The PDK used here is IHP SG13G2 with a modified .lib file: the timing, capacitance and power values were changed, while the .lef, .gds and wire RC files are unchanged. All results below are for the modified .lib, and differ from what the original PDK gives.

$ cat config.mk
export PLATFORM = ihp-sg13g2
export DESIGN_NAME = valid_sched
export DESIGN_NICKNAME = d
export VERILOG_FILES = /design/src/rtl/valid_sched_pkg.sv /design/src/rtl/valid_sched_tick.sv /design/src/rtl/valid_sched.sv
export SDC_FILE = /design/constraint.sdc
export NUM_CORES = 1
export LEC_CHECK = 0
export ABC_CLOCK_PERIOD_IN_PS = 2560
export BUFFER_PORTS_ARGS = -buffer_cell sg13g2_buf_2
export CAP_MARGIN = 40
export CELL_PAD_IN_SITES_DETAIL_PLACEMENT = 1
export CELL_PAD_IN_SITES_GLOBAL_PLACEMENT = 1
export CORE_ASPECT_RATIO = 1.2
export CORE_UTILIZATION = 40
export CTS_BUF_LIST = sg13g2_buf_16
export DETAILED_ROUTE_END_ITERATION = 10
export LIB_FILES = /design/modified/sg13g2_stdcell_typ_1p20V_25C.lib
export PLACE_DENSITY_LB_ADDON = 0.1
export SYNTH_ARGS = -nofsm -noshare
export SYNTH_HDL_FRONTEND = slang
export SYNTH_SLANG_ARGS = --single-unit
export TNS_END_PERCENT = 1
$ cat constraint.sdc
create_clock -name clk -period 2.56 [get_ports clk]
set_input_delay 0.512 -clock clk [delete_from_list [all_inputs] [get_ports clk]]
set_output_delay 0.512 -clock clk [all_outputs]
set_load 0.02 [all_outputs]
$ cat src/rtl/valid_sched_pkg.sv
// Shared defaults and FSM state encoding for the valid strobe scheduler.
package valid_sched_pkg;

    localparam int unsigned PKG_PERIOD_W   = 8;
    localparam int unsigned PKG_BURST_W    = 16;
    localparam int unsigned PKG_DEF_PERIOD = 3;

    typedef enum logic [1:0] {
        StIdle = 2'd0,
        StRun  = 2'd1,
        StDone = 2'd2
    } state_e;

endpackage

$ cat src/rtl/valid_sched_tick.sv
// Period counter: counts 0..period and emits a registered one-cycle tick on the
// cycle after the count reaches period, wrapping back to 0 at the same time.
module valid_tick
    import valid_sched_pkg::*;
#(
    parameter int unsigned PERIOD_W = PKG_PERIOD_W
) (
    input  logic                clk,
    input  logic                reset,
    input  logic                clear,
    input  logic                enable,
    input  logic [PERIOD_W-1:0] period,
    output logic                tick
);

    logic [PERIOD_W-1:0] cnt_q, cnt_d;
    logic                tick_q, tick_d;

    // Next count and tick; clear wins over enable so a new run starts from zero.
    always_comb begin
        cnt_d  = cnt_q;
        tick_d = 1'b0;
        if (clear) begin
            cnt_d = '0;
        end else if (enable) begin
            if (cnt_q == period) begin
                cnt_d  = '0;
                tick_d = 1'b1;
            end else begin
                cnt_d = cnt_q + 1'b1;
            end
        end
    end

    // Counter and tick registers.
    always_ff @(posedge clk or posedge reset) begin
        if (reset) begin
            cnt_q  <= '0;
            tick_q <= 1'b0;
        end else begin
            cnt_q  <= cnt_d;
            tick_q <= tick_d;
        end
    end

    assign tick = tick_q;

endmodule

$ cat src/rtl/valid_sched.sv
// Valid strobe scheduler: issues o_valid every period+1 cycles for a burst of
// strobes (or continuously), with shadow configuration latched at run start.
module valid_sched
    import valid_sched_pkg::*;
#(
    parameter int unsigned PERIOD_W   = PKG_PERIOD_W,
    parameter int unsigned BURST_W    = PKG_BURST_W,
    parameter int unsigned DEF_PERIOD = PKG_DEF_PERIOD
) (
    input  logic                clk,
    input  logic                reset,
    input  logic                i_cfg_we,
    input  logic [PERIOD_W-1:0] i_cfg_period,
    input  logic [BURST_W-1:0]  i_cfg_burst,
    input  logic                i_start,
    input  logic                i_stop,
    output logic                o_valid,
    output logic                o_busy,
    output logic                o_done,
    output logic [BURST_W-1:0]  o_count
);

    state_e              state_q, state_d;
    logic                busy_q, busy_d;
    logic                done_q, done_d;
    logic                start_run;
    logic                tick_en;
    logic                tick;

    logic [PERIOD_W-1:0] shadow_period_q, shadow_period_d;
    logic [BURST_W-1:0]  shadow_burst_q, shadow_burst_d;
    logic [PERIOD_W-1:0] period_q, period_d;
    logic [BURST_W-1:0]  burst_q, burst_d;
    logic [BURST_W-1:0]  count_q, count_d;
    logic [BURST_W-1:0]  count_inc;

    assign count_inc = count_q + 1'b1;

    // FSM, registered status outputs, config and strobe count registers.
    always_ff @(posedge clk or posedge reset) begin
        if (reset) begin
            state_q         <= StIdle;
            busy_q          <= 1'b0;
            done_q          <= 1'b0;
            shadow_period_q <= PERIOD_W'(DEF_PERIOD);
            shadow_burst_q  <= '0;
            period_q        <= PERIOD_W'(DEF_PERIOD);
            burst_q         <= '0;
            count_q         <= '0;
        end else begin
            state_q         <= state_d;
            busy_q          <= busy_d;
            done_q          <= done_d;
            shadow_period_q <= shadow_period_d;
            shadow_burst_q  <= shadow_burst_d;
            period_q        <= period_d;
            burst_q         <= burst_d;
            count_q         <= count_d;
        end
    end

    // Next-state logic; stop takes priority over start and over burst completion.
    always_comb begin
        state_d   = state_q;
        start_run = 1'b0;
        unique case (state_q)
            StIdle: begin
                if (i_start && !i_stop) begin
                    state_d   = StRun;
                    start_run = 1'b1;
                end
            end
            StRun: begin
                if (i_stop) begin
                    state_d = StIdle;
                end else if (tick && (burst_q != '0) && (count_inc == burst_q)) begin
                    state_d = StDone;
                end
            end
            StDone: state_d = StIdle;
            default: state_d = StIdle;
        endcase
    end

    // Output decode from next state so busy/done are registered yet track the state.
    always_comb begin
        busy_d  = (state_d == StRun);
        done_d  = (state_d == StDone);
        // Ticks only continue while the run persists, so no strobe follows stop or the last one.
        tick_en = (state_d == StRun);
    end

    // Shadow config writes anytime; active copy only at run start; strobe counting.
    always_comb begin
        shadow_period_d = shadow_period_q;
        shadow_burst_d  = shadow_burst_q;
        period_d        = period_q;
        burst_d         = burst_q;
        count_d         = count_q;
        if (i_cfg_we) begin
            shadow_period_d = i_cfg_period;
            shadow_burst_d  = i_cfg_burst;
        end
        if (start_run) begin
            period_d = shadow_period_q;
            burst_d  = shadow_burst_q;
            count_d  = '0;
        end else if (tick) begin
            count_d = count_inc;
        end
    end

    valid_tick #(
        .PERIOD_W (PERIOD_W)
    ) u_tick (
        .clk    (clk),
        .reset  (reset),
        .clear  (start_run),
        .enable (tick_en),
        .period (period_q),
        .tick   (tick)
    );

    assign o_valid = tick;
    assign o_busy  = busy_q;
    assign o_done  = done_q;
    assign o_count = count_q;

endmodule

$ cat ihp-sg13g2_excerpts/config.mk
# Excerpt of ihp-sg13g2/config.mk
# A value set with ?= is a default, which the design's own settings replace.
export DONT_USE_CELLS += \
sg13g2_lgcp_1 \
sg13g2_sighold \
sg13g2_slgcp_1 \
sg13g2_dfrbp_2
export IO_PLACER_V ?= Metal2
export IO_PLACER_H ?= Metal3
export CORE_MARGIN ?= 17.5
export PLACE_DENSITY ?= 0.65
export MIN_ROUTING_LAYER    ?= Metal2
export MAX_ROUTING_LAYER    ?= Metal5
$ cat ihp-sg13g2_excerpts/tech.lef
# Excerpt of ihp-sg13g2/lef/sg13g2_tech.lef
LAYER Metal2
  TYPE ROUTING ;
  DIRECTION VERTICAL ;
  PITCH 0.48 ;
  WIDTH 0.20 ;
END Metal2
LAYER Metal3
  TYPE ROUTING ;
  DIRECTION HORIZONTAL ;
  PITCH 0.42 ;
  WIDTH 0.20 ;
END Metal3
LAYER Metal4
  TYPE ROUTING ;
  DIRECTION VERTICAL ;
  PITCH 0.48 ;
  WIDTH 0.20 ;
END Metal4
LAYER Metal5
  TYPE ROUTING ;
  DIRECTION HORIZONTAL ;
  PITCH 0.42 ;
  WIDTH 0.20 ;
END Metal5
# Excerpt of ihp-sg13g2/lef/sg13g2_stdcell.lef
SITE CoreSite
  CLASS CORE ;
  SIZE 0.48 BY 3.78 ;
END CoreSite
$ cat ihp-sg13g2_excerpts/setRC.tcl
# Excerpt of ihp-sg13g2/setRC.tcl
# Resistance in kohm and capacitance in pF, per um of wire. Final timing uses extracted values instead.
set_layer_rc -layer Metal2 -resistance 2.53519E-03 -capacitance 1.69121E-04
set_layer_rc -layer Metal3 -resistance 1.54329E-03 -capacitance 1.82832E-04
set_layer_rc -layer Metal4 -resistance 6.31424E-04 -capacitance 1.66454E-04
set_layer_rc -layer Metal5 -resistance 6.84051E-04 -capacitance 8.57431E-05
set_wire_rc -signal -resistance 2.07259E-03 -capacitance 1.73072E-04
set_wire_rc -clock -resistance 2.48603E-03 -capacitance 1.44812E-04
$ cat ihp-sg13g2_excerpts/modified/cells.lib
/* modified .lib (not the original values) */
/* An excerpt, not the whole library; the values are the modified ones that the flow read. Cells:
   for some kinds of gate, the type with the most instances after synthesis of run 1. Some cells of
   the worst setup path after synthesis of run 1 are included. Some of that path's arcs have their
   delay table, with only the index points near the path's slews and loads. Where several tables fit
   an arc's edges, the slowest sets its delay; tables that set no delay on this path are left out.
   Further tables are examples, with their first few index points only. Other cells, attributes and
   tables are omitted. */
/* /design/modified/sg13g2_stdcell_typ_1p20V_25C.lib (modified) */
library (sg13g2_stdcell_typ_1p20V_25C) {
  delay_model : table_lookup;
  capacitive_load_unit (1,pf);
  leakage_power_unit : "1pW";
  time_unit : "1ns";
  voltage_unit : "1V";
  nom_voltage : 1.2;
  power_lut_template (POWER_7x7ds1) {
    variable_1 : input_transition_time;
    variable_2 : total_output_net_capacitance;
  }
  lu_table_template (TIMING_DELAY_7x7ds1) {
    variable_1 : input_net_transition;
    variable_2 : total_output_net_capacitance;
  }
  power_lut_template (passive_POWER_7x1ds1) {
    variable_1 : input_transition_time;
  }
  cell (sg13g2_a21o_1) {
    area : 12.7008;
    pin (X) {
      direction : "output";
      function : "((A1*A2)+B1)";
      timing () {
        related_pin : "A1";
        timing_sense : positive_unate;
        timing_type : combinational;
        when : "!B1";
        cell_fall (TIMING_DELAY_7x7ds1) {
          index_1 ("0.0186, 0.0966");
          index_2 ("0.001, 0.0234, 0.039");
          values ( \
            "0.0892704, 0.151, 0.185638", \
            "0.118257, 0.180643, 0.215452" \
          );
        }
      }
    }
    pin (A1) {
      direction : "input";
      capacitance : 0.00345133;
      rise_capacitance : 0.00344167;
      fall_capacitance : 0.00346099;
    }
    pin (A2) {
      direction : "input";
      capacitance : 0.00356532;
      rise_capacitance : 0.00362127;
      fall_capacitance : 0.00350937;
    }
    pin (B1) {
      direction : "input";
      capacitance : 0.00334217;
      rise_capacitance : 0.00342387;
      fall_capacitance : 0.00326048;
    }
  }
  cell (sg13g2_a21oi_1) {
    area : 9.072;
    cell_leakage_power : 146.531;
    pin (Y) {
      direction : "output";
      function : "!((A1*A2)+B1)";
    }
    pin (A1) {
      direction : "input";
      capacitance : 0.00382768;
      rise_capacitance : 0.00379212;
      fall_capacitance : 0.00386324;
    }
    pin (A2) {
      direction : "input";
      capacitance : 0.00387285;
      rise_capacitance : 0.00393169;
      fall_capacitance : 0.00381401;
    }
    pin (B1) {
      direction : "input";
      capacitance : 0.00365543;
      rise_capacitance : 0.00374498;
      fall_capacitance : 0.00356589;
    }
  }
  cell (sg13g2_and2_1) {
    area : 9.072;
    cell_leakage_power : 251.826;
    pin (X) {
      direction : "output";
      function : "(A*B)";
      timing () {
        related_pin : "A";
        timing_sense : positive_unate;
        timing_type : combinational;
        cell_rise (TIMING_DELAY_7x7ds1) {
          index_1 ("0.0186, 0.0966");
          index_2 ("0.001, 0.0234, 0.039");
          values ( \
            "0.0397785, 0.0810492, 0.107271", \
            "0.0590923, 0.100947, 0.127123" \
          );
        }
      }
    }
    pin (A) {
      direction : "input";
      capacitance : 0.00312735;
      rise_capacitance : 0.00312958;
      fall_capacitance : 0.00312511;
    }
    pin (B) {
      direction : "input";
      capacitance : 0.00311943;
      rise_capacitance : 0.00318508;
      fall_capacitance : 0.00305377;
    }
  }
  cell (sg13g2_buf_1) {
    area : 7.2576;
    cell_leakage_power : 105.904;
    pin (X) {
      direction : "output";
      function : "A";
    }
    pin (A) {
      direction : "input";
      capacitance : 0.00344035;
      rise_capacitance : 0.00348495;
      fall_capacitance : 0.00339576;
    }
  }
  cell (sg13g2_buf_4) {
    area : 14.5152;
    pin (X) {
      direction : "output";
      function : "A";
      timing () {
        related_pin : "A";
        timing_sense : positive_unate;
        timing_type : combinational;
        cell_fall (TIMING_DELAY_7x7ds1) {
          index_1 ("0.0186, 0.0966, 0.174");
          index_2 ("0.001, 0.0936, 0.156");
          values ( \
            "0.0374668, 0.0759876, 0.0972354", \
            "0.0599071, 0.099033, 0.120375", \
            "0.074715, 0.115093, 0.136415" \
          );
        }
      }
    }
    pin (A) {
      direction : "input";
      capacitance : 0.00562727;
      rise_capacitance : 0.00586598;
      fall_capacitance : 0.00538857;
    }
  }
  cell (sg13g2_dfrbpq_1) {
    area : 48.9888;
    cell_leakage_power : 551.357;
    pin (Q) {
      direction : "output";
      function : "IQ";
      timing () {
        related_pin : "CLK";
        timing_sense : non_unate;
        timing_type : rising_edge;
        cell_rise (TIMING_DELAY_7x7ds1) {
          index_1 ("0.0186, 0.0966, 0.174");
          index_2 ("0.0234, 0.039, 0.0648, 0.108");
          values ( \
            "0.166167, 0.198654, 0.252556, 0.342213", \
            "0.194776, 0.227351, 0.280984, 0.3707", \
            "0.213938, 0.246503, 0.300129, 0.389817" \
          );
        }
      }
    }
    pin (CLK) {
      direction : "input";
      capacitance : 0.00387755;
      rise_capacitance : 0.00415709;
      fall_capacitance : 0.00355142;
      internal_power () {
        rise_power (passive_POWER_7x1ds1) {
          index_1 ("0.0186, 0.0966, 0.174");
          values ( \
            "0.0111573, 0.0107671, 0.0107938" \
          );
        }
      }
    }
    pin (D) {
      direction : "input";
      capacitance : 0.00198747;
      rise_capacitance : 0.00197334;
      fall_capacitance : 0.00200161;
    }
    pin (RESET_B) {
      direction : "input";
      capacitance : 0.00712132;
      rise_capacitance : 0.00713523;
      fall_capacitance : 0.00710973;
    }
    ff (IQ,IQN) {
      clear : "RESET_B'";
      clocked_on : "CLK";
      next_state : "D";
    }
  }
  cell (sg13g2_inv_1) {
    area : 5.4432;
    cell_leakage_power : 105.215;
    pin (Y) {
      direction : "output";
      function : "!(A)";
      timing () {
        related_pin : "A";
        timing_sense : negative_unate;
        timing_type : combinational;
        cell_rise (TIMING_DELAY_7x7ds1) {
          index_1 ("0.0186, 0.0966, 0.174");
          index_2 ("0.001, 0.0234");
          values ( \
            "0.0154235, 0.0636727", \
            "0.0298751, 0.0955342", \
            "0.0370945, 0.120773" \
          );
        }
      }
    }
    pin (A) {
      direction : "input";
      capacitance : 0.00332624;
      rise_capacitance : 0.00338627;
      fall_capacitance : 0.00326622;
    }
  }
  cell (sg13g2_mux2_1) {
    area : 18.144;
    cell_leakage_power : 243.876;
    pin (X) {
      direction : "output";
      function : "(!S*A0)+(S*A1)";
      timing () {
        related_pin : "A0";
        timing_sense : positive_unate;
        timing_type : combinational;
        cell_rise (TIMING_DELAY_7x7ds1) {
          index_1 ("0.0186, 0.0966");
          index_2 ("0.001, 0.0234, 0.039");
          values ( \
            "0.0505456, 0.0957274, 0.124127", \
            "0.0732667, 0.118661, 0.147123" \
          );
        }
      }
      internal_power () {
        related_pin : "S";
        rise_power (POWER_7x7ds1) {
          index_1 ("0.0186, 0.0966, 0.174");
          index_2 ("0.001, 0.0234, 0.039");
          values ( \
            "0.00998445, 0.0104031, 0.0104334", \
            "0.00988397, 0.0102814, 0.0103456", \
            "0.00984965, 0.0101692, 0.010237" \
          );
        }
      }
    }
    pin (A0) {
      direction : "input";
      capacitance : 0.00283616;
      rise_capacitance : 0.00287947;
      fall_capacitance : 0.00279284;
    }
    pin (A1) {
      direction : "input";
      capacitance : 0.0029423;
      rise_capacitance : 0.00298544;
      fall_capacitance : 0.00289917;
    }
    pin (S) {
      direction : "input";
      capacitance : 0.00515132;
      rise_capacitance : 0.00519852;
      fall_capacitance : 0.00510411;
    }
  }
  cell (sg13g2_nand2_1) {
    area : 7.2576;
    cell_leakage_power : 89.3702;
    pin (Y) {
      direction : "output";
      function : "!(A*B)";
    }
    pin (A) {
      direction : "input";
      capacitance : 0.00282821;
      rise_capacitance : 0.00286909;
      fall_capacitance : 0.00278734;
    }
    pin (B) {
      direction : "input";
      capacitance : 0.00291856;
      rise_capacitance : 0.00303411;
      fall_capacitance : 0.002803;
    }
  }
  cell (sg13g2_nand4_1) {
    area : 10.8864;
    pin (Y) {
      direction : "output";
      function : "!(A*B*C*D)";
      timing () {
        related_pin : "B";
        timing_sense : negative_unate;
        timing_type : combinational;
        cell_fall (TIMING_DELAY_7x7ds1) {
          index_1 ("0.0186, 0.0966, 0.174");
          index_2 ("0.001, 0.0234");
          values ( \
            "0.049144, 0.171947", \
            "0.0670021, 0.194045", \
            "0.0797198, 0.215001" \
          );
        }
      }
    }
    pin (A) {
      direction : "input";
      capacitance : 0.00281361;
      rise_capacitance : 0.00284442;
      fall_capacitance : 0.00278279;
    }
    pin (B) {
      direction : "input";
      capacitance : 0.00295013;
      rise_capacitance : 0.00304484;
      fall_capacitance : 0.00285542;
    }
    pin (C) {
      direction : "input";
      capacitance : 0.00296849;
      rise_capacitance : 0.00307565;
      fall_capacitance : 0.00286133;
    }
    pin (D) {
      direction : "input";
      capacitance : 0.00293935;
      rise_capacitance : 0.00305884;
      fall_capacitance : 0.00281987;
    }
  }
  cell (sg13g2_nor2_1) {
    area : 7.2576;
    cell_leakage_power : 127.702;
    pin (Y) {
      direction : "output";
      function : "!(A+B)";
    }
    pin (A) {
      direction : "input";
      capacitance : 0.00367922;
      rise_capacitance : 0.00364474;
      fall_capacitance : 0.00371371;
    }
    pin (B) {
      direction : "input";
      capacitance : 0.00353206;
      rise_capacitance : 0.00362125;
      fall_capacitance : 0.00344286;
    }
  }
  cell (sg13g2_nor4_1) {
    area : 10.8864;
    pin (Y) {
      direction : "output";
      function : "!(A+B+C+D)";
      timing () {
        related_pin : "B";
        timing_sense : negative_unate;
        timing_type : combinational;
        cell_rise (TIMING_DELAY_7x7ds1) {
          index_1 ("0.0186, 0.0966");
          index_2 ("0.001, 0.0234");
          values ( \
            "0.106534, 0.362703", \
            "0.130594, 0.387943" \
          );
        }
      }
    }
    pin (A) {
      direction : "input";
      capacitance : 0.00361397;
      rise_capacitance : 0.0035724;
      fall_capacitance : 0.00365552;
    }
    pin (B) {
      direction : "input";
      capacitance : 0.00363363;
      rise_capacitance : 0.00362258;
      fall_capacitance : 0.00364467;
    }
    pin (C) {
      direction : "input";
      capacitance : 0.00359652;
      rise_capacitance : 0.00361327;
      fall_capacitance : 0.00357976;
    }
    pin (D) {
      direction : "input";
      capacitance : 0.00342743;
      rise_capacitance : 0.0035386;
      fall_capacitance : 0.00331628;
    }
  }
  cell (sg13g2_o21ai_1) {
    area : 9.072;
    cell_leakage_power : 157.034;
    pin (Y) {
      direction : "output";
      function : "!((A1+A2)*B1)";
      timing () {
        related_pin : "B1";
        timing_sense : negative_unate;
        timing_type : combinational;
        when : "(!A1 * A2)";
        cell_rise (TIMING_DELAY_7x7ds1) {
          index_1 ("0.0186, 0.0966");
          index_2 ("0.001, 0.0234");
          values ( \
            "0.0207069, 0.0820518", \
            "0.0394937, 0.116332" \
          );
        }
      }
    }
    pin (A1) {
      direction : "input";
      capacitance : 0.00495618;
      rise_capacitance : 0.00509234;
      fall_capacitance : 0.00482001;
    }
    pin (A2) {
      direction : "input";
      capacitance : 0.00491068;
      rise_capacitance : 0.00518548;
      fall_capacitance : 0.00463588;
    }
    pin (B1) {
      direction : "input";
      capacitance : 0.00471816;
      rise_capacitance : 0.00485044;
      fall_capacitance : 0.00458587;
    }
  }
  cell (sg13g2_or2_1) {
    area : 9.072;
    cell_leakage_power : 149.363;
    pin (X) {
      direction : "output";
      function : "(A+B)";
      timing () {
        related_pin : "A";
        timing_sense : positive_unate;
        timing_type : combinational;
        cell_rise (TIMING_DELAY_7x7ds1) {
          index_1 ("0.0186, 0.0966");
          index_2 ("0.001, 0.0234, 0.039");
          values ( \
            "0.043966, 0.095426, 0.129304", \
            "0.0729537, 0.124822, 0.158741" \
          );
        }
      }
    }
    pin (A) {
      direction : "input";
      capacitance : 0.00278969;
      rise_capacitance : 0.00277901;
      fall_capacitance : 0.00280035;
    }
    pin (B) {
      direction : "input";
      capacitance : 0.00259575;
      rise_capacitance : 0.00265432;
      fall_capacitance : 0.00253716;
    }
  }
  cell (sg13g2_xnor2_1) {
    area : 14.5152;
    cell_leakage_power : 366.162;
    pin (Y) {
      direction : "output";
      function : "!(A^B)";
      timing () {
        related_pin : "A";
        timing_sense : non_unate;
        timing_type : combinational;
        cell_fall (TIMING_DELAY_7x7ds1) {
          index_1 ("0.174, 0.3294");
          index_2 ("0.001, 0.0234");
          values ( \
            "0.0959418, 0.212407", \
            "0.121883, 0.265173" \
          );
        }
      }
      internal_power () {
        related_pin : "B";
        rise_power (POWER_7x7ds1) {
          index_1 ("0.0186, 0.0966, 0.174");
          index_2 ("0.001, 0.0234");
          values ( \
            "0.00676146, 0.00673336", \
            "0.00647485, 0.00660885", \
            "0.00647959, 0.0066207" \
          );
        }
      }
    }
    pin (A) {
      direction : "input";
      capacitance : 0.00775807;
      rise_capacitance : 0.00780387;
      fall_capacitance : 0.00771227;
    }
    pin (B) {
      direction : "input";
      capacitance : 0.00702187;
      rise_capacitance : 0.00705126;
      fall_capacitance : 0.00699247;
    }
  }
}
# results with the modified .lib
# Word level (Yosys, flattened, before mapping)
# Cells that the tools add are included.
word_totals:
  in_bits: 29
  out_inout_bits: 19
  regBits: 77
  word_cells: 39
classes:
  mux: 14
  reduce_logical: 8
  addsub: 2
  n_eq_ne: 5
ops:
  columns: ["cell", "count"]
  rows:
  - ["$mux 16", 2]
  - ["$mux 8", 3]
  - ["$add 16x1->16 const B", 1]
  - ["$eq 16x16->1", 1]
  - ["$reduce_bool 16->1", 1]
  - ["$add 8x1->8 const B", 1]
  - ["$eq 8x8->1", 1]
  - ["$mux 2", 3]
  - ["$mux 1", 5]
  - ["$eq 2x1->1 const B", 2]
  - ["$pmux 2 s2", 1]
  - ["$reduce_bool 2->1", 2]
  - ["$logic_and 1x1->1", 3]
  - ["$eq 2x2->1 const B", 1]
  - ["$logic_not 2->1", 1]
  - ["$logic_not 1->1", 1]

# Logic depth before layout (Yosys ltp)
# Gate-level depths: netlist of run 1.
depth:
  ltp_word: 9
  ltp_mapped: 9
  ltp_nobuf: 7

# Hierarchy
# From an unflattened synthesis of run 1, not the netlist that was laid out.
hier_totals:
  hier_cells: 324
  hier_area_um2: 6578.9
by_module_without_submodules:
  columns: ["module", "seq_area_each_um2", "cells_each", "instances", "area_per_inst_um2"]
  rows:
  - ["valid_sched", 3233.3, 272, 1, 5677.2]
  - ["valid_tick", 440.9, 52, 1, 901.8]

# Worst setup path after synthesis of run 1
# No wires, ideal clock.
synth_path:
  path_type: "register to register"
  start: "reg count_q[1] (netlist: o_count[1])"
  end: "reg u_tick.cnt_q[2]"
  slack_ns: 1.312
  stages_incl_launch_ff: 10
  synth_period_minus_slack_ns: 1.248
  arrival_ns: 1.154
  required_ns: 2.466
  n_path_buf: 2
  setup_ns: 0.094
  cell_sequence: "dfrbpq_1 nand4_1 buf_4 nor4_1 xnor2_1 nor4_1 nand4_1 buf_4 a21o_1 o21ai_1"
synth_between:
  elab_chain_len: 8
synth_rtl:
  columns: ["element", "line", "text"]
  rows:
  - ["start, declared", "valid_sched.sv:34", "logic [BURST_W-1:0] count_q, count_d;"]
  - ["start signal, assigned", "valid_sched.sv:58", "count_q <= count_d;"]
  - ["$add 16x1->16", "valid_sched.sv:37", "assign count_inc = count_q + 1'b1;"]
  - ["$eq 16x16->1", "valid_sched.sv:76", "end else if (tick && (burst_q != '0) && (count_inc == burst_q)) begin"]
  - ["$logic_and 1x1->1", "valid_sched.sv:76", null]
  - ["$mux 2", "valid_sched.sv:76", null]
  - ["$mux 2", "valid_sched.sv:74", "if (i_stop) begin"]
  - ["$pmux 2 s2", "valid_sched.sv:66", "unique case (state_q)"]
  - ["$eq 2x1->1", "valid_sched.sv:90", "tick_en = (state_d == StRun);"]
  - ["$reduce_bool 2->1 (no line)", null, null]
  - ["end signal, assigned", "valid_sched_tick.sv:41", "cnt_q <= cnt_d;"]
  - ["end, declared", "valid_sched_tick.sv:16", "logic [PERIOD_W-1:0] cnt_q, cnt_d;"]
# Every way passes these cells.
# A chain may end at the register's enable or synchronous reset.

# Worst setup path in the final report of run 1
layout_path:
  start: "reg count_q[4] (netlist: o_count[4])"
  end: "reg u_tick.cnt_q[2]"
# The elaborated chain is that of the path after synthesis.

# Use of the excerpt's cells after synthesis of run 1
synth_cell_usage:
  columns: ["cell_type", "count", "area_um2"]
  rows:
  - ["dfrbpq_1", 75, 3674.2]
  - ["mux2_1", 49, 889.1]
  - ["nor2_1", 36, 261.3]
  - ["xnor2_1", 27, 391.9]
  - ["nand2_1", 24, 174.2]
  - ["nand4_1", 15, 163.3]
  - ["o21ai_1", 11, 99.8]
  - ["a21oi_1", 9, 81.6]
  - ["inv_1", 9, 49.0]
  - ["a21o_1", 8, 101.6]
  - ["nor4_1", 8, 87.1]
  - ["buf_1", 8, 58.1]
  - ["and2_1", 5, 45.4]
  - ["buf_4", 2, 29.0]
  - ["or2_1", 2, 18.1]
  - ["other types (18)", 54, 649.5]
  - ["total", 342, 6773.1]

# Cell delays on the worst setup path before layout of run 1
# No wires, ideal clock.
synth_launch:
  path_type: "register to register"
  launch_clk_at_ns: 0.0000
synth_path_arcs:
  columns: ["cell_type", "arc", "edges", "input_transition_ns", "output_load_pF", "arc_delay_ns", "out_arrival_ns"]
  rows:
  - ["dfrbpq_1", "CLK to Q", "rise to rise", 0.0000, 0.0548, 0.2248, 0.2248]
  - ["nand4_1", "B to Y", "rise to fall", 0.1716, 0.0091, 0.1280, 0.3528]
  - ["buf_4", "A to X", "fall to fall", 0.1062, 0.0407, 0.0786, 0.4314]
  - ["nor4_1", "B to Y", "fall to rise", 0.0285, 0.0078, 0.1874, 0.6188]
  - ["xnor2_1", "A to Y", "rise to fall", 0.1984, 0.0033, 0.1125, 0.7313]
  - ["nor4_1", "D to Y", "fall to rise", 0.0582, 0.0031, 0.1044, 0.8357]
  - ["nand4_1", "C to Y", "rise to fall", 0.1133, 0.0082, 0.1160, 0.9517]
  - ["buf_4", "A to X", "fall to fall", 0.0918, 0.0363, 0.0734, 1.0251]
  - ["a21o_1", "A1 to X", "fall to fall", 0.0264, 0.0046, 0.1020, 1.1272]
  - ["o21ai_1", "B1 to Y", "fall to rise", 0.0313, 0.0020, 0.0265, 1.1537]
synth_path_end:
  arrival_ns: 1.1537
  required_ns: 2.4658
  slack_ns: 1.3121

# results with the modified .lib
==> out/results.txt, run 1 <==
status - complete, but fails checks
failing checks - max-fanout violations
Core ar. - 0.0165 mm2
Fmax - 609 MHz
WHS Path Cells - 1
Starting Density - 41.0%
CTS tree - done
# hold bufs at CTS - 0
Post-Route WL - 12,300 um
Nets - 453
Arrival @ worst endpoint - 1690 ps
Clock Latency Late Sink - 140 ps
# Taps - 0
count leader, synth - dfrbpq_1
Synth Area per Inst - 19.8 um2
Initial DRC Count - 127
CP Data Required Time - 2600 ps
GRT Total Usage - 6.40%
fin util - 49.0%
filler cell count - 1,043
Final Skew - 7.49 ps
WL per Instance - 28.7 um
vias in the first global route - 2,855
Tmin final - 1640 ps
CTS Buf Count - 17
TritonCTS Sinks - 75
Hold WS - 219 ps
largest net degree at the start of global routing - 17
Die Y - 178 um
post-CTS sizing - 0
Lkg Pwr - 858 nW
Root Driver - buf_16
area leader, netlist - dfrbpq_1
Final Hold Viols - 0
ratio of cells with drive above 1 in the final layout - 16.2%
r2r endpoint - u_tick.cnt_q[2]$_DFFE_PP0P_
Die Width - 154 um
Rel. slew slack - 82.9%
Post-CTS Setup Bufs - 0
unrepaired setup endpoints after global routing - no
cell area power density - 461 mW/mm2
synthesis-to-finish area growth - 19.5%
area occupied by multi-input gates - 0.00294 mm2
Seq/Total Area, Yosys - 54.2%
die area - 0.0273 mm2
residual DRC count - 0
Critical path buffers and inverters - 1
Tot Pwr - 0.00373 W
grt ovf - 0
Setup CP Type - flip-flop to flip-flop
worst hold-check path type - flip-flop to flip-flop
CP Launch Type - flip-flop
worst vdd ir - 0.00596 V
CP max stage delay - 300 ps
I/O Pins - 48
#FFs+latches synth - 75
clock-pin transition on the worst setup and hold timing paths - 10 ps
H-tree level count - 4
r2r setup slk - 920 ps
n_diodes - 0
Worst Min Path Start - shadow_burst_q[10]$_DFFE_PP0P_
top-area cell type share of the netlist area - 54.2%
post-synth cell types - 33
FP Rows - 37
Pre-antenna DRT Iters - 4
Detail Route Antenna Nets - 0
IO buf count - 47
Cell Area, Synth - 0.00677 mm2
initial antenna violation count - 0
pins over their fanout limit - 1
worst reg2reg startpoint - o_count[4]$_DFFE_PP0P_
Max Slew Vio Count - 0
worst path cell trace - nand4_1 -> nor4_1 -> xnor2_1 -> nor4_1 -> nand4_1 -> buf_1 -> a21o_1 -> o21ai_1
Final setup viols - 0
Critical Path Stages - 8
setup ws final - 918 ps
post-route setup TNS - 0 ps
Detailed Place HPWL - 9650 um
clock buffer depth - 2
Top delay family on crit path - simple AND/OR/NAND/NOR gates
primary flip-flop cell chosen by synthesis mapping - dfrbpq_1
reg2reg path depth - 8
top post-synthesis cells by area - dfrbpq_1 54%, mux2_1 13%, xnor2_1 5.8%, nor2_1 3.9%, nand2_1 2.6%
Mapped Cells - 342
Via density - 6.07
Worst-Margin Slew - 428 ps
Post-synth top cells - 75 x dfrbpq_1, 49 x mux2_1, 36 x nor2_1
period utilization - 64.1%
CP endpoint kind - flip-flop
synthesis warning total - 1
Reg area - 0.00367 mm2
global-route wire length before repair - 19,400 um
pre-CTS WS - 930 ps
GP Congestion - 0.471
CP max FO - 8
syn nets - 371
max-cap viol count - 0
CP max-delay cell - nand4_1
via count - 2,590
hold-critical path endpoint - burst_q[10]$_DFFE_PP0P_
==> worst register-to-register path, delay by kind of cell, from the launching register on <==
kind | cells | stage delay (ps)
buffers and inverters | 1 | 120
xor gates and xnor gates | 1 | 130
DFF | 1 | 200
AOI/OAI and AO/OA | 2 | 160
and+or+nand+nor | 4 | 920
==> sequential cells by signal, indices dropped and copies added (netlist names) <==
signal,flops
burst_q,16
o_count,16
shadow_burst_q,16
period_q,8
shadow_period_q,8
u_tick.cnt_q,8
o_done,1
state_q,1
u_tick.tick,1
==> stage by stage <==
stage               cell area (um2)  instances
floorplan                      6770        342
global placement               7300        405
detailed placement             7300        405
CTS                            8100        427
global route                   8100        427
finish                         8100        427
==> final cells by class <==
class	count	area share (%)
Timing Repair Buffer	75	7.78
Clock inverter	5	0.336
Sequential cell	75	45.4
Multi-Input combinational cell	246	36.4
Clock buffer	17	9.52
Inverter	9	0.605
==> worst max path at each step <==
stage	from	to	slack, ps
after CTS	o_count[4]$_DFFE_PP0P_	u_tick.cnt_q[1]$_DFFE_PP0P_	950
final	o_count[4]$_DFFE_PP0P_	u_tick.cnt_q[2]$_DFFE_PP0P_	920
after global placement	o_count[4]$_DFFE_PP0P_	u_tick.cnt_q[5]$_DFFE_PP0P_	1010
after floorplan	reset	burst_q[0]$_DFFE_PP0P_	590
after detailed placement	o_count[4]$_DFFE_PP0P_	u_tick.cnt_q[2]$_DFFE_PP0P_	930
after global routing	o_count[4]$_DFFE_PP0P_	u_tick.cnt_q[2]$_DFFE_PP0P_	760
==> power breakdown <==
group / internal [W] / switching, W
Clock: 0.00101 / 0.000516
Combinational: 0.000183 / 0.000130
Sequential: 0.00179 / 0.000107
==> layout by cell type, fill, tap and decap left out <==
| cell type | instances |
|---|---|
| nand3_1 | 8 |
| buf_1 | 28 |
| nand2_2 | 1 |
| nand3b_1 | 4 |
| and4_1 | 1 |
| and2_1 | 5 |
| nor3_1 | 4 |
| a22oi_1 | 1 |
| or2_2 | 1 |
| and3_1 | 4 |
| nor2_2 | 1 |
| o21ai_1 | 11 |
| a21oi_1 | 9 |
| nor2_1 | 36 |
| mux4_1 | 1 |
| nor3_2 | 1 |
| buf_2 | 47 |
| nor2b_1 | 5 |
| nand4_1 | 15 |
| or2_1 | 2 |
| buf_16 | 17 |
| a221oi_1 | 1 |
| nor4_2 | 1 |
| xnor2_1 | 27 |
| xor2_1 | 11 |
| nand2_1 | 24 |
| dfrbpq_1 | 75 |
| mux2_1 | 49 |
| or3_1 | 1 |
| inv_1 | 14 |
| nand2b_1 | 6 |
| nor4_1 | 8 |
| a21o_1 | 8 |
==> metal layers <==
| layer | routed length, um | GRT usage [%] | vias to the layer above |
|---|---|---|---|
| Metal5 | 0 | 0 | - |
| Metal1 | - | - | 1422 |
| Metal4 | 111 | 0 | 0 |
| Metal2 | 7430 | 17.6 | 1146 |
| Metal3 | 4720 | 9.09 | 22 |
==> kinds of logic (layout without fill, tap and decap cells) <==
family                    after synthesis  count (layout)  share of synthesized area [%]
and+or+nand+nor                       128             128                           17.1
muxes                                  50              50                           13.7
buffers and inverters                  21             106                           2.28
DFF                                    75              75                           54.2
AOI/OAI and AO/OA                      30              30                           4.55
xor gates and xnor gates               38              38                           8.14
No activity file was read; power rests on OpenSTA's default activity.
==> run 2, diff against run 1 <==
--- a/config.mk
+++ b/config.mk
@@ -5,7 +5,7 @@
 export SDC_FILE = /design/constraint.sdc
 export NUM_CORES = 1
 export LEC_CHECK = 0
-export ABC_CLOCK_PERIOD_IN_PS = 2560
+export ABC_CLOCK_PERIOD_IN_PS = 1600
 export BUFFER_PORTS_ARGS = -buffer_cell sg13g2_buf_2
 export CAP_MARGIN = 40
 export CELL_PAD_IN_SITES_DETAIL_PLACEMENT = 1
==> constraint.sdc (replaced) <==
create_clock -name clk -period 1.6 [get_ports clk]
set_input_delay 0.32 -clock clk [delete_from_list [all_inputs] [get_ports clk]]
set_output_delay 0.32 -clock clk [all_outputs]
set_load 0.02 [all_outputs]
# results with the modified .lib
==> run 2 against run 1 <==
Against the previous run: the run still ends with max-fanout violations unresolved; critical path depth did not move; register-to-register slack worse by 760 ps; combinational power rose by 62%; non-clock buffer count increased by 11; first-iteration DRC count down 2.4%; maximum frequency increased by 14%; sequential share of layout area is 0.51 points lower; cell area grew 1.1%; via count is 3.7% higher; clock power is 60% higher; largest cell class unchanged.
==> out/results.txt, run 2 (synthesis results as in run 1) <==
status - complete, but fails checks (unchanged)
failing checks - max-fanout violations (unchanged)
Rel. slew slack - 89.3% (was 82.9%)
Detail Route Antenna Nets - 0 (unchanged)
IO buf count - 47 (unchanged)
via count - 2,687 (was 2,590)
Metal3 routed WL - 4820 um (was 4720 um)
die area - 0.0273 mm2 (unchanged)
CP max FO - 7 (was 8)
r2r setup slk - 160 ps (was 920 ps)
Tmin final - 1440 ps (was 1640 ps)
Worst Min Path Start - shadow_burst_q[15]$_DFFE_PP0P_ (was shadow_burst_q[10]$_DFFE_PP0P_)
FP Rows - 37 (unchanged)
vias in the first global route - 2,932 (was 2,855)
Max Slew Vio Count - 0 (unchanged)
CTS Buf Count - 17 (unchanged)
CTS tree - done (unchanged)
# hold bufs at CTS - 0 (unchanged)
GRT Total Usage - 6.70% (was 6.40%)
synthesis-to-finish area growth - 20.9% (was 19.5%)
Worst-Margin Slew - 268 ps (was 428 ps)
Lkg Pwr - 839 nW (was 858 nW)
pins over their fanout limit - 1 (unchanged)
Via density - 6.13 (was 6.07)
WL per Instance - 29.1 um (was 28.7 um)
clock buffer depth - 2 (unchanged)
Setup CP Type - flip-flop to flip-flop (unchanged)
period utilization - 89.9% (was 64.1%)
Detailed Place HPWL - 10,100 um (was 9650 um)
Die Y - 178 um (unchanged)
CP Launch Type - flip-flop (unchanged)
ratio of cells with drive above 1 in the final layout - 17.4% (was 16.2%)
reg2reg path depth - 8 (unchanged)
commonest non-fill, non-tap cell in the layout - dfrbpq_1 (unchanged)
hold-critical path endpoint - burst_q[15]$_DFFE_PP0P_ (was burst_q[10]$_DFFE_PP0P_)
Final Skew - 5.89 ps (was 7.49 ps)
clock-pin transition on the worst setup and hold timing paths - 10 ps (about the same)
Hold WS - 220 ps (was 219 ps)
Final Hold Viols - 0 (unchanged)
WHS Path Cells - 1 (unchanged)
Clock Latency Late Sink - 140 ps (about the same)
Arrival @ worst endpoint - 1480 ps (was 1690 ps)
Core ar. - 0.0165 mm2 (unchanged)
max-cap viol count - 0 (unchanged)
Final setup viols - 0 (unchanged)
n_diodes - 0 (unchanged)
# Taps - 0 (unchanged)
worst vdd ir - 0.0104 V (was 0.00596 V)
I/O Pins - 48 (unchanged)
most frequent cells in the layout - 75 x dfrbpq_1, 53 x buf_2, 49 x mux2_1 (was 75 x dfrbpq_1, 49 x mux2_1, 47 x buf_2)
unrepaired setup endpoints after global routing - no (unchanged)
cell area power density - 729 mW/mm2 (was 461 mW/mm2)
CP max stage delay - 260 ps (was 300 ps)
worst path cell trace - nand4_1 -> nor4_1 -> xnor2_1 -> a221oi_1 -> nand4_1 -> buf_2 -> nand3_1 -> o21ai_1 (was nand4_1 -> nor4_1 -> xnor2_1 -> nor4_1 -> nand4_1 -> buf_1 -> a21o_1 -> o21ai_1)
grt ovf - 0 (unchanged)
initial antenna violation count - 0 (unchanged)
Post-Route WL - 12,700 um (was 12,300 um)
DR WL Metal4 - 265 um (was 111 um)
CP Data Required Time - 1640 ps (was 2600 ps)
Initial DRC Count - 124 (was 127)
Starting Density - 41.0% (unchanged)
GP Congestion - 0.476 (was 0.471)
CP endpoint kind - flip-flop (unchanged)
Fmax - 695 MHz (was 609 MHz)
CP most frequent cell - nand4_1
Metal2 WL - 7650 um (was 7430 um)
r2r endpoint - u_tick.cnt_q[1]$_DFFE_PP0P_ (was u_tick.cnt_q[2]$_DFFE_PP0P_)
H-tree level count - 4 (unchanged)
TritonCTS Sinks - 75 (unchanged)
global-route wire length before repair - 20,300 um (was 19,400 um)
CP max-delay cell - nor4_1 (was nand4_1)
Nets - 464 (was 453)
worst reg2reg startpoint - o_count[2]$_DFFE_PP0P_ (was o_count[4]$_DFFE_PP0P_)
Die Width - 154 um (unchanged)
post-route setup TNS - 0 ps (unchanged)
largest net degree at the start of global routing - 17 (unchanged)
residual DRC count - 0 (unchanged)
Pre-antenna DRT Iters - 4 (unchanged)
Root Driver - buf_16 (unchanged)
worst hold-check path type - flip-flop to flip-flop (unchanged)
==> run 2: cell count changes in the layout (fill, tap and decap cells not counted) <==
cell / change
buf_2: +6
buf_1: +5
inv_1: -1
inv_2: +1
==> run 2: metal layers <==
layer,GRT usage [%],part of all wire (%),up-vias
Metal1,-,-,1442
Metal2,18.9,60,1210
Metal3,9.01,38,35
Metal4,0.186,2.1,0
Metal5,0,0,-
==> run 2: timing repair <==
item / 4_1_cts / 5_1_grt
setup buffers: 2 / 2
resized for setup: 0 / 0
pin swaps: 1 / 1
setup endpoints to repair: 4 / 6
==> run 2: worst max path at each step <==
| stage | slack, ps | endpoint | cells past startpoint | start |
|---|---|---|---|---|
| detailed placement | 30 | u_tick.cnt_q[6]$_DFFE_PP0P_ | 8 | o_count[11]$_DFFE_PP0P_ |
| floorplan | 350 | u_tick.cnt_q[2]$_DFFE_PP0P_ | 9 | o_count[1]$_DFFE_PP0P_ |
| global placement | 100 | u_tick.cnt_q[5]$_DFFE_PP0P_ | 8 | o_count[11]$_DFFE_PP0P_ |
| CTS | 70 | u_tick.cnt_q[1]$_DFFE_PP0P_ | 8 | o_count[2]$_DFFE_PP0P_ |
| finish | 160 | u_tick.cnt_q[1]$_DFFE_PP0P_ | 8 | o_count[2]$_DFFE_PP0P_ |
| global route | 70 | u_tick.cnt_q[1]$_DFFE_PP0P_ | 8 | o_count[2]$_DFFE_PP0P_ |
==> run 2: power by group <==
group	internal (W)	switching, W	total [W]
Combinational	0.000293	0.000215	0.000508
Clock	0.00161	0.000818	0.00243
Sequential	0.00286	0.000176	0.00304
Total	0.00476	0.00121	0.00597
==> run 2: stage by stage <==
stage | setup slack (ps) | cell area (um2) | utilization, % | power [W] | std cells
global route | 73.0 | 8190 | 49.6 | 0.00616 | 438
CTS | 68.8 | 8170 | 49.5 | 0.00602 | 436
finish | 161 | 8190 | 49.6 | 0.00597 | 438
detailed placement | 26.1 | 7360 | 44.6 | 0.00356 | 412
global placement | 97.0 | 7360 | 44.6 | 0.00355 | 412
floorplan | 352 | 6770 | - | 0.00339 | 342
==> run 2: final cells by class <==
type	count	area (um2)
Clock buffer	17	771
Fill cell	1075	8330
Inverter	9	50.8
Timing Repair Buffer	86	720
Sequential cell	75	3670
Clock inverter	5	27.2
Multi-Input combinational cell	246	2940
==> run 2: critical path: cells and delay by family (launching register included) <==
kind            cells  cell delay, ps
compound gates      2             190
xor+xnor            1             140
buf+inv             1              60
flops               1             200
simple gates        4             750
==> run 3, diff against run 2 <==
==> constraint.sdc (replaced) <==
create_clock -name clk -period 1.6 [get_ports clk]
set_input_delay 0.16 -clock clk [delete_from_list [all_inputs] [get_ports clk]]
set_output_delay 0.16 -clock clk [all_outputs]
set_load 0.02 [all_outputs]
# results with the modified .lib
==> run 3 against run 2 <==
Against the previous run: the run still ends with max-fanout violations unresolved; critical path type unchanged; maximum frequency is 3.0% higher; sequential power barely moved; worst setup slack improved by 42 ps; die area did not move; clock skew rose by 11 ps; combinational power down 1%; global-route usage about the same; clock-buffer cell count stayed put; cell count decreased by 0.23%; power about the same; clock power is essentially flat.
==> out/results.txt, run 3 (synthesis results as in run 1) <==
most frequent cells in the layout - 75 x dfrbpq_1, 51 x buf_2, 49 x mux2_1 (was 75 x dfrbpq_1, 53 x buf_2, 49 x mux2_1)
Detail Route Antenna Nets - 0 (unchanged)
Final Skew - 16.6 ps (was 5.89 ps)
Clock Latency Late Sink - 150 ps (was 140 ps)
DR WL Metal4 - 252 um (was 265 um)
Core ar. - 0.0165 mm2 (unchanged)
grt ovf - 0 (unchanged)
Via density - 6.04 (was 6.13)
Top delay family on crit path - simple AND/OR/NAND/NOR gates (unchanged)
Fmax - 716 MHz (was 695 MHz)
initial antenna violation count - 0 (unchanged)
I/O Pins - 48 (unchanged)
clock buffer depth - 2 (unchanged)
Hold WS - 124 ps (was 220 ps)
Final Hold Viols - 0 (unchanged)
ratio of cells with drive above 1 in the final layout - 17.6% (was 17.4%)
Starting Density - 41.0% (unchanged)
# Taps - 0 (unchanged)
die area - 0.0273 mm2 (unchanged)
Metal2 WL - 8050 um (was 7650 um)
Tot Pwr - 0.00598 W (was 0.00597 W)
worst path cell trace - buf_1 -> nand3_1 -> xnor2_1 -> nand4_1 -> nor4_1 -> nand4_1 -> buf_1 -> a21o_1 -> o21ai_1 (was nand4_1 -> nor4_1 -> xnor2_1 -> a221oi_1 -> nand4_1 -> buf_2 -> nand3_1 -> o21ai_1)
filler cell count - 1,068 (was 1,075)
Nets - 463 (was 464)
Lkg Pwr - 834 nW (was 839 nW)
# hold bufs at CTS - 0 (unchanged)
period utilization - 87.3% (was 89.9%)
CTS tree - done (unchanged)
Final setup viols - 0 (unchanged)
Initial DRC Count - 105 (was 124)
max-cap viol count - 0 (unchanged)
clock-pin transition on the worst setup and hold timing paths - 10 ps (about the same)
Die Y - 178 um (unchanged)
commonest non-fill, non-tap cell in the layout - dfrbpq_1 (unchanged)
Post-Route WL - 13,000 um (was 12,700 um)
CP max FO - 8 (was 7)
FP Rows - 37 (unchanged)
CP max-delay cell - nand4_1 (was nor4_1)
Metal3 routed WL - 4680 um (was 4820 um)
post-route setup TNS - 0 ps (unchanged)
vias in the first global route - 2,848 (was 2,932)
highest metal used - Metal4 (unchanged)
worst hold-check path type - input pin to flip-flop (was flip-flop to flip-flop)
Die Width - 154 um (unchanged)
fin util - 49.7% (was 49.6%)
Worst-Margin Slew - 323 ps (was 268 ps)
worst vdd ir - 0.00833 V (was 0.0104 V)
IO buf count - 47 (unchanged)
unrepaired setup endpoints after global routing - no (unchanged)
H-tree level count - 4 (unchanged)
n_diodes - 0 (unchanged)
r2r setup slk - 200 ps (was 160 ps)
Tmin final - 1400 ps (was 1440 ps)
status - complete, but fails checks (unchanged)
GP Congestion - 0.477 (was 0.476)
CP Launch Type - flip-flop (unchanged)
Critical path buffers and inverters - 2 (was 1)
Detailed Place HPWL - 10,300 um (was 10,100 um)
Max Slew Vio Count - 0 (unchanged)
largest net degree at the start of global routing - 17 (unchanged)
Arrival @ worst endpoint - 1430 ps (was 1480 ps)
CP max stage delay - 190 ps (was 260 ps)
CTS Buf Count - 17 (unchanged)
residual DRC count - 0 (unchanged)
Root Driver - buf_16 (unchanged)
CP Data Required Time - 1640 ps (about the same)
Setup CP Type - flip-flop to flip-flop (unchanged)
area of placed instances - 0.00733 mm2 (was 0.00736 mm2)
design area - 0.00820 mm2 (was 0.00819 mm2)
GRT Total Usage - 6.72% (was 6.70%)
CP endpoint kind - flip-flop (unchanged)
global-route wire length before repair - 20,100 um (was 20,300 um)
WL per Instance - 29.7 um (was 29.1 um)
pins over their fanout limit - 1 (unchanged)
cell area power density - 729 mW/mm2 (about the same)
via count - 2,640 (was 2,687)
synthesis-to-finish area growth - 21.1% (was 20.9%)
Rel. slew slack - 87.1% (was 89.3%)
TritonCTS Sinks - 75 (unchanged)
Pre-antenna DRT Iters - 4 (unchanged)
failing checks - max-fanout violations (unchanged)
==> run 3: changes by cell type in the layout (fill, tap and decap cells not counted), sizes merged <==
cell,before,now
buf,103,102
==> run 3: cell type report <==
type	instances	area, um2	share of cell area, %
multi-input combinational	246	2960	36.0
timing repair buffer	85	724	8.83
clock inverter	5	27.2	0.332
sequential	75	3670	44.8
clock buffer	17	771	9.40
inverter	9	50.8	0.619
==> run 3: routing by layer <==
layer | vias up | global-route usage [%]
Metal5 | - | 0
Metal4 | 0 | 0.339
Metal3 | 41 | 8.72
Metal2 | 1158 | 19.2
Metal1 | 1441 | -
==> run 3: path summary, 6_finish.rpt <==
check                                          startpoint                              to  cells after the start
max in group asynchronous                           reset         o_count[13]$_DFFE_PP0P_                      4
hold / removal                            i_cfg_period[1]  shadow_period_q[1]$_DFFE_PP1P_                      2
setup / recovery                   o_count[1]$_DFFE_PP0P_     u_tick.cnt_q[5]$_DFFE_PP0P_                      9
hold reg to reg            shadow_period_q[2]$_DFFE_PP0P_         period_q[2]$_DFFE_PP0P_                      1
setup reg to reg                   o_count[1]$_DFFE_PP0P_     u_tick.cnt_q[5]$_DFFE_PP0P_                      9
min in group asynchronous                           reset   shadow_burst_q[6]$_DFFE_PP0P_                      2
==> run 3: per-stage QoR <==
stage	setup WS, ps	instances
6_report	203	437
5_1_grt	47.1	437
4_1_cts	33.0	431
3_5_place_dp	56.6	409
3_3_place_gp	150	409
2_1_floorplan	352	342
==> run 3: power by group <==
group	internal, W	switching, W
Combinational	0.000291	0.000209
Clock	0.00161	0.000831
Sequential	0.00286	0.000174
==> run 3: timing repair <==
action / in CTS / in global routing
setup buffers: 0 / 6
endpoints found under the setup margin: 0 / 11
gates resized for setup: 0 / 1
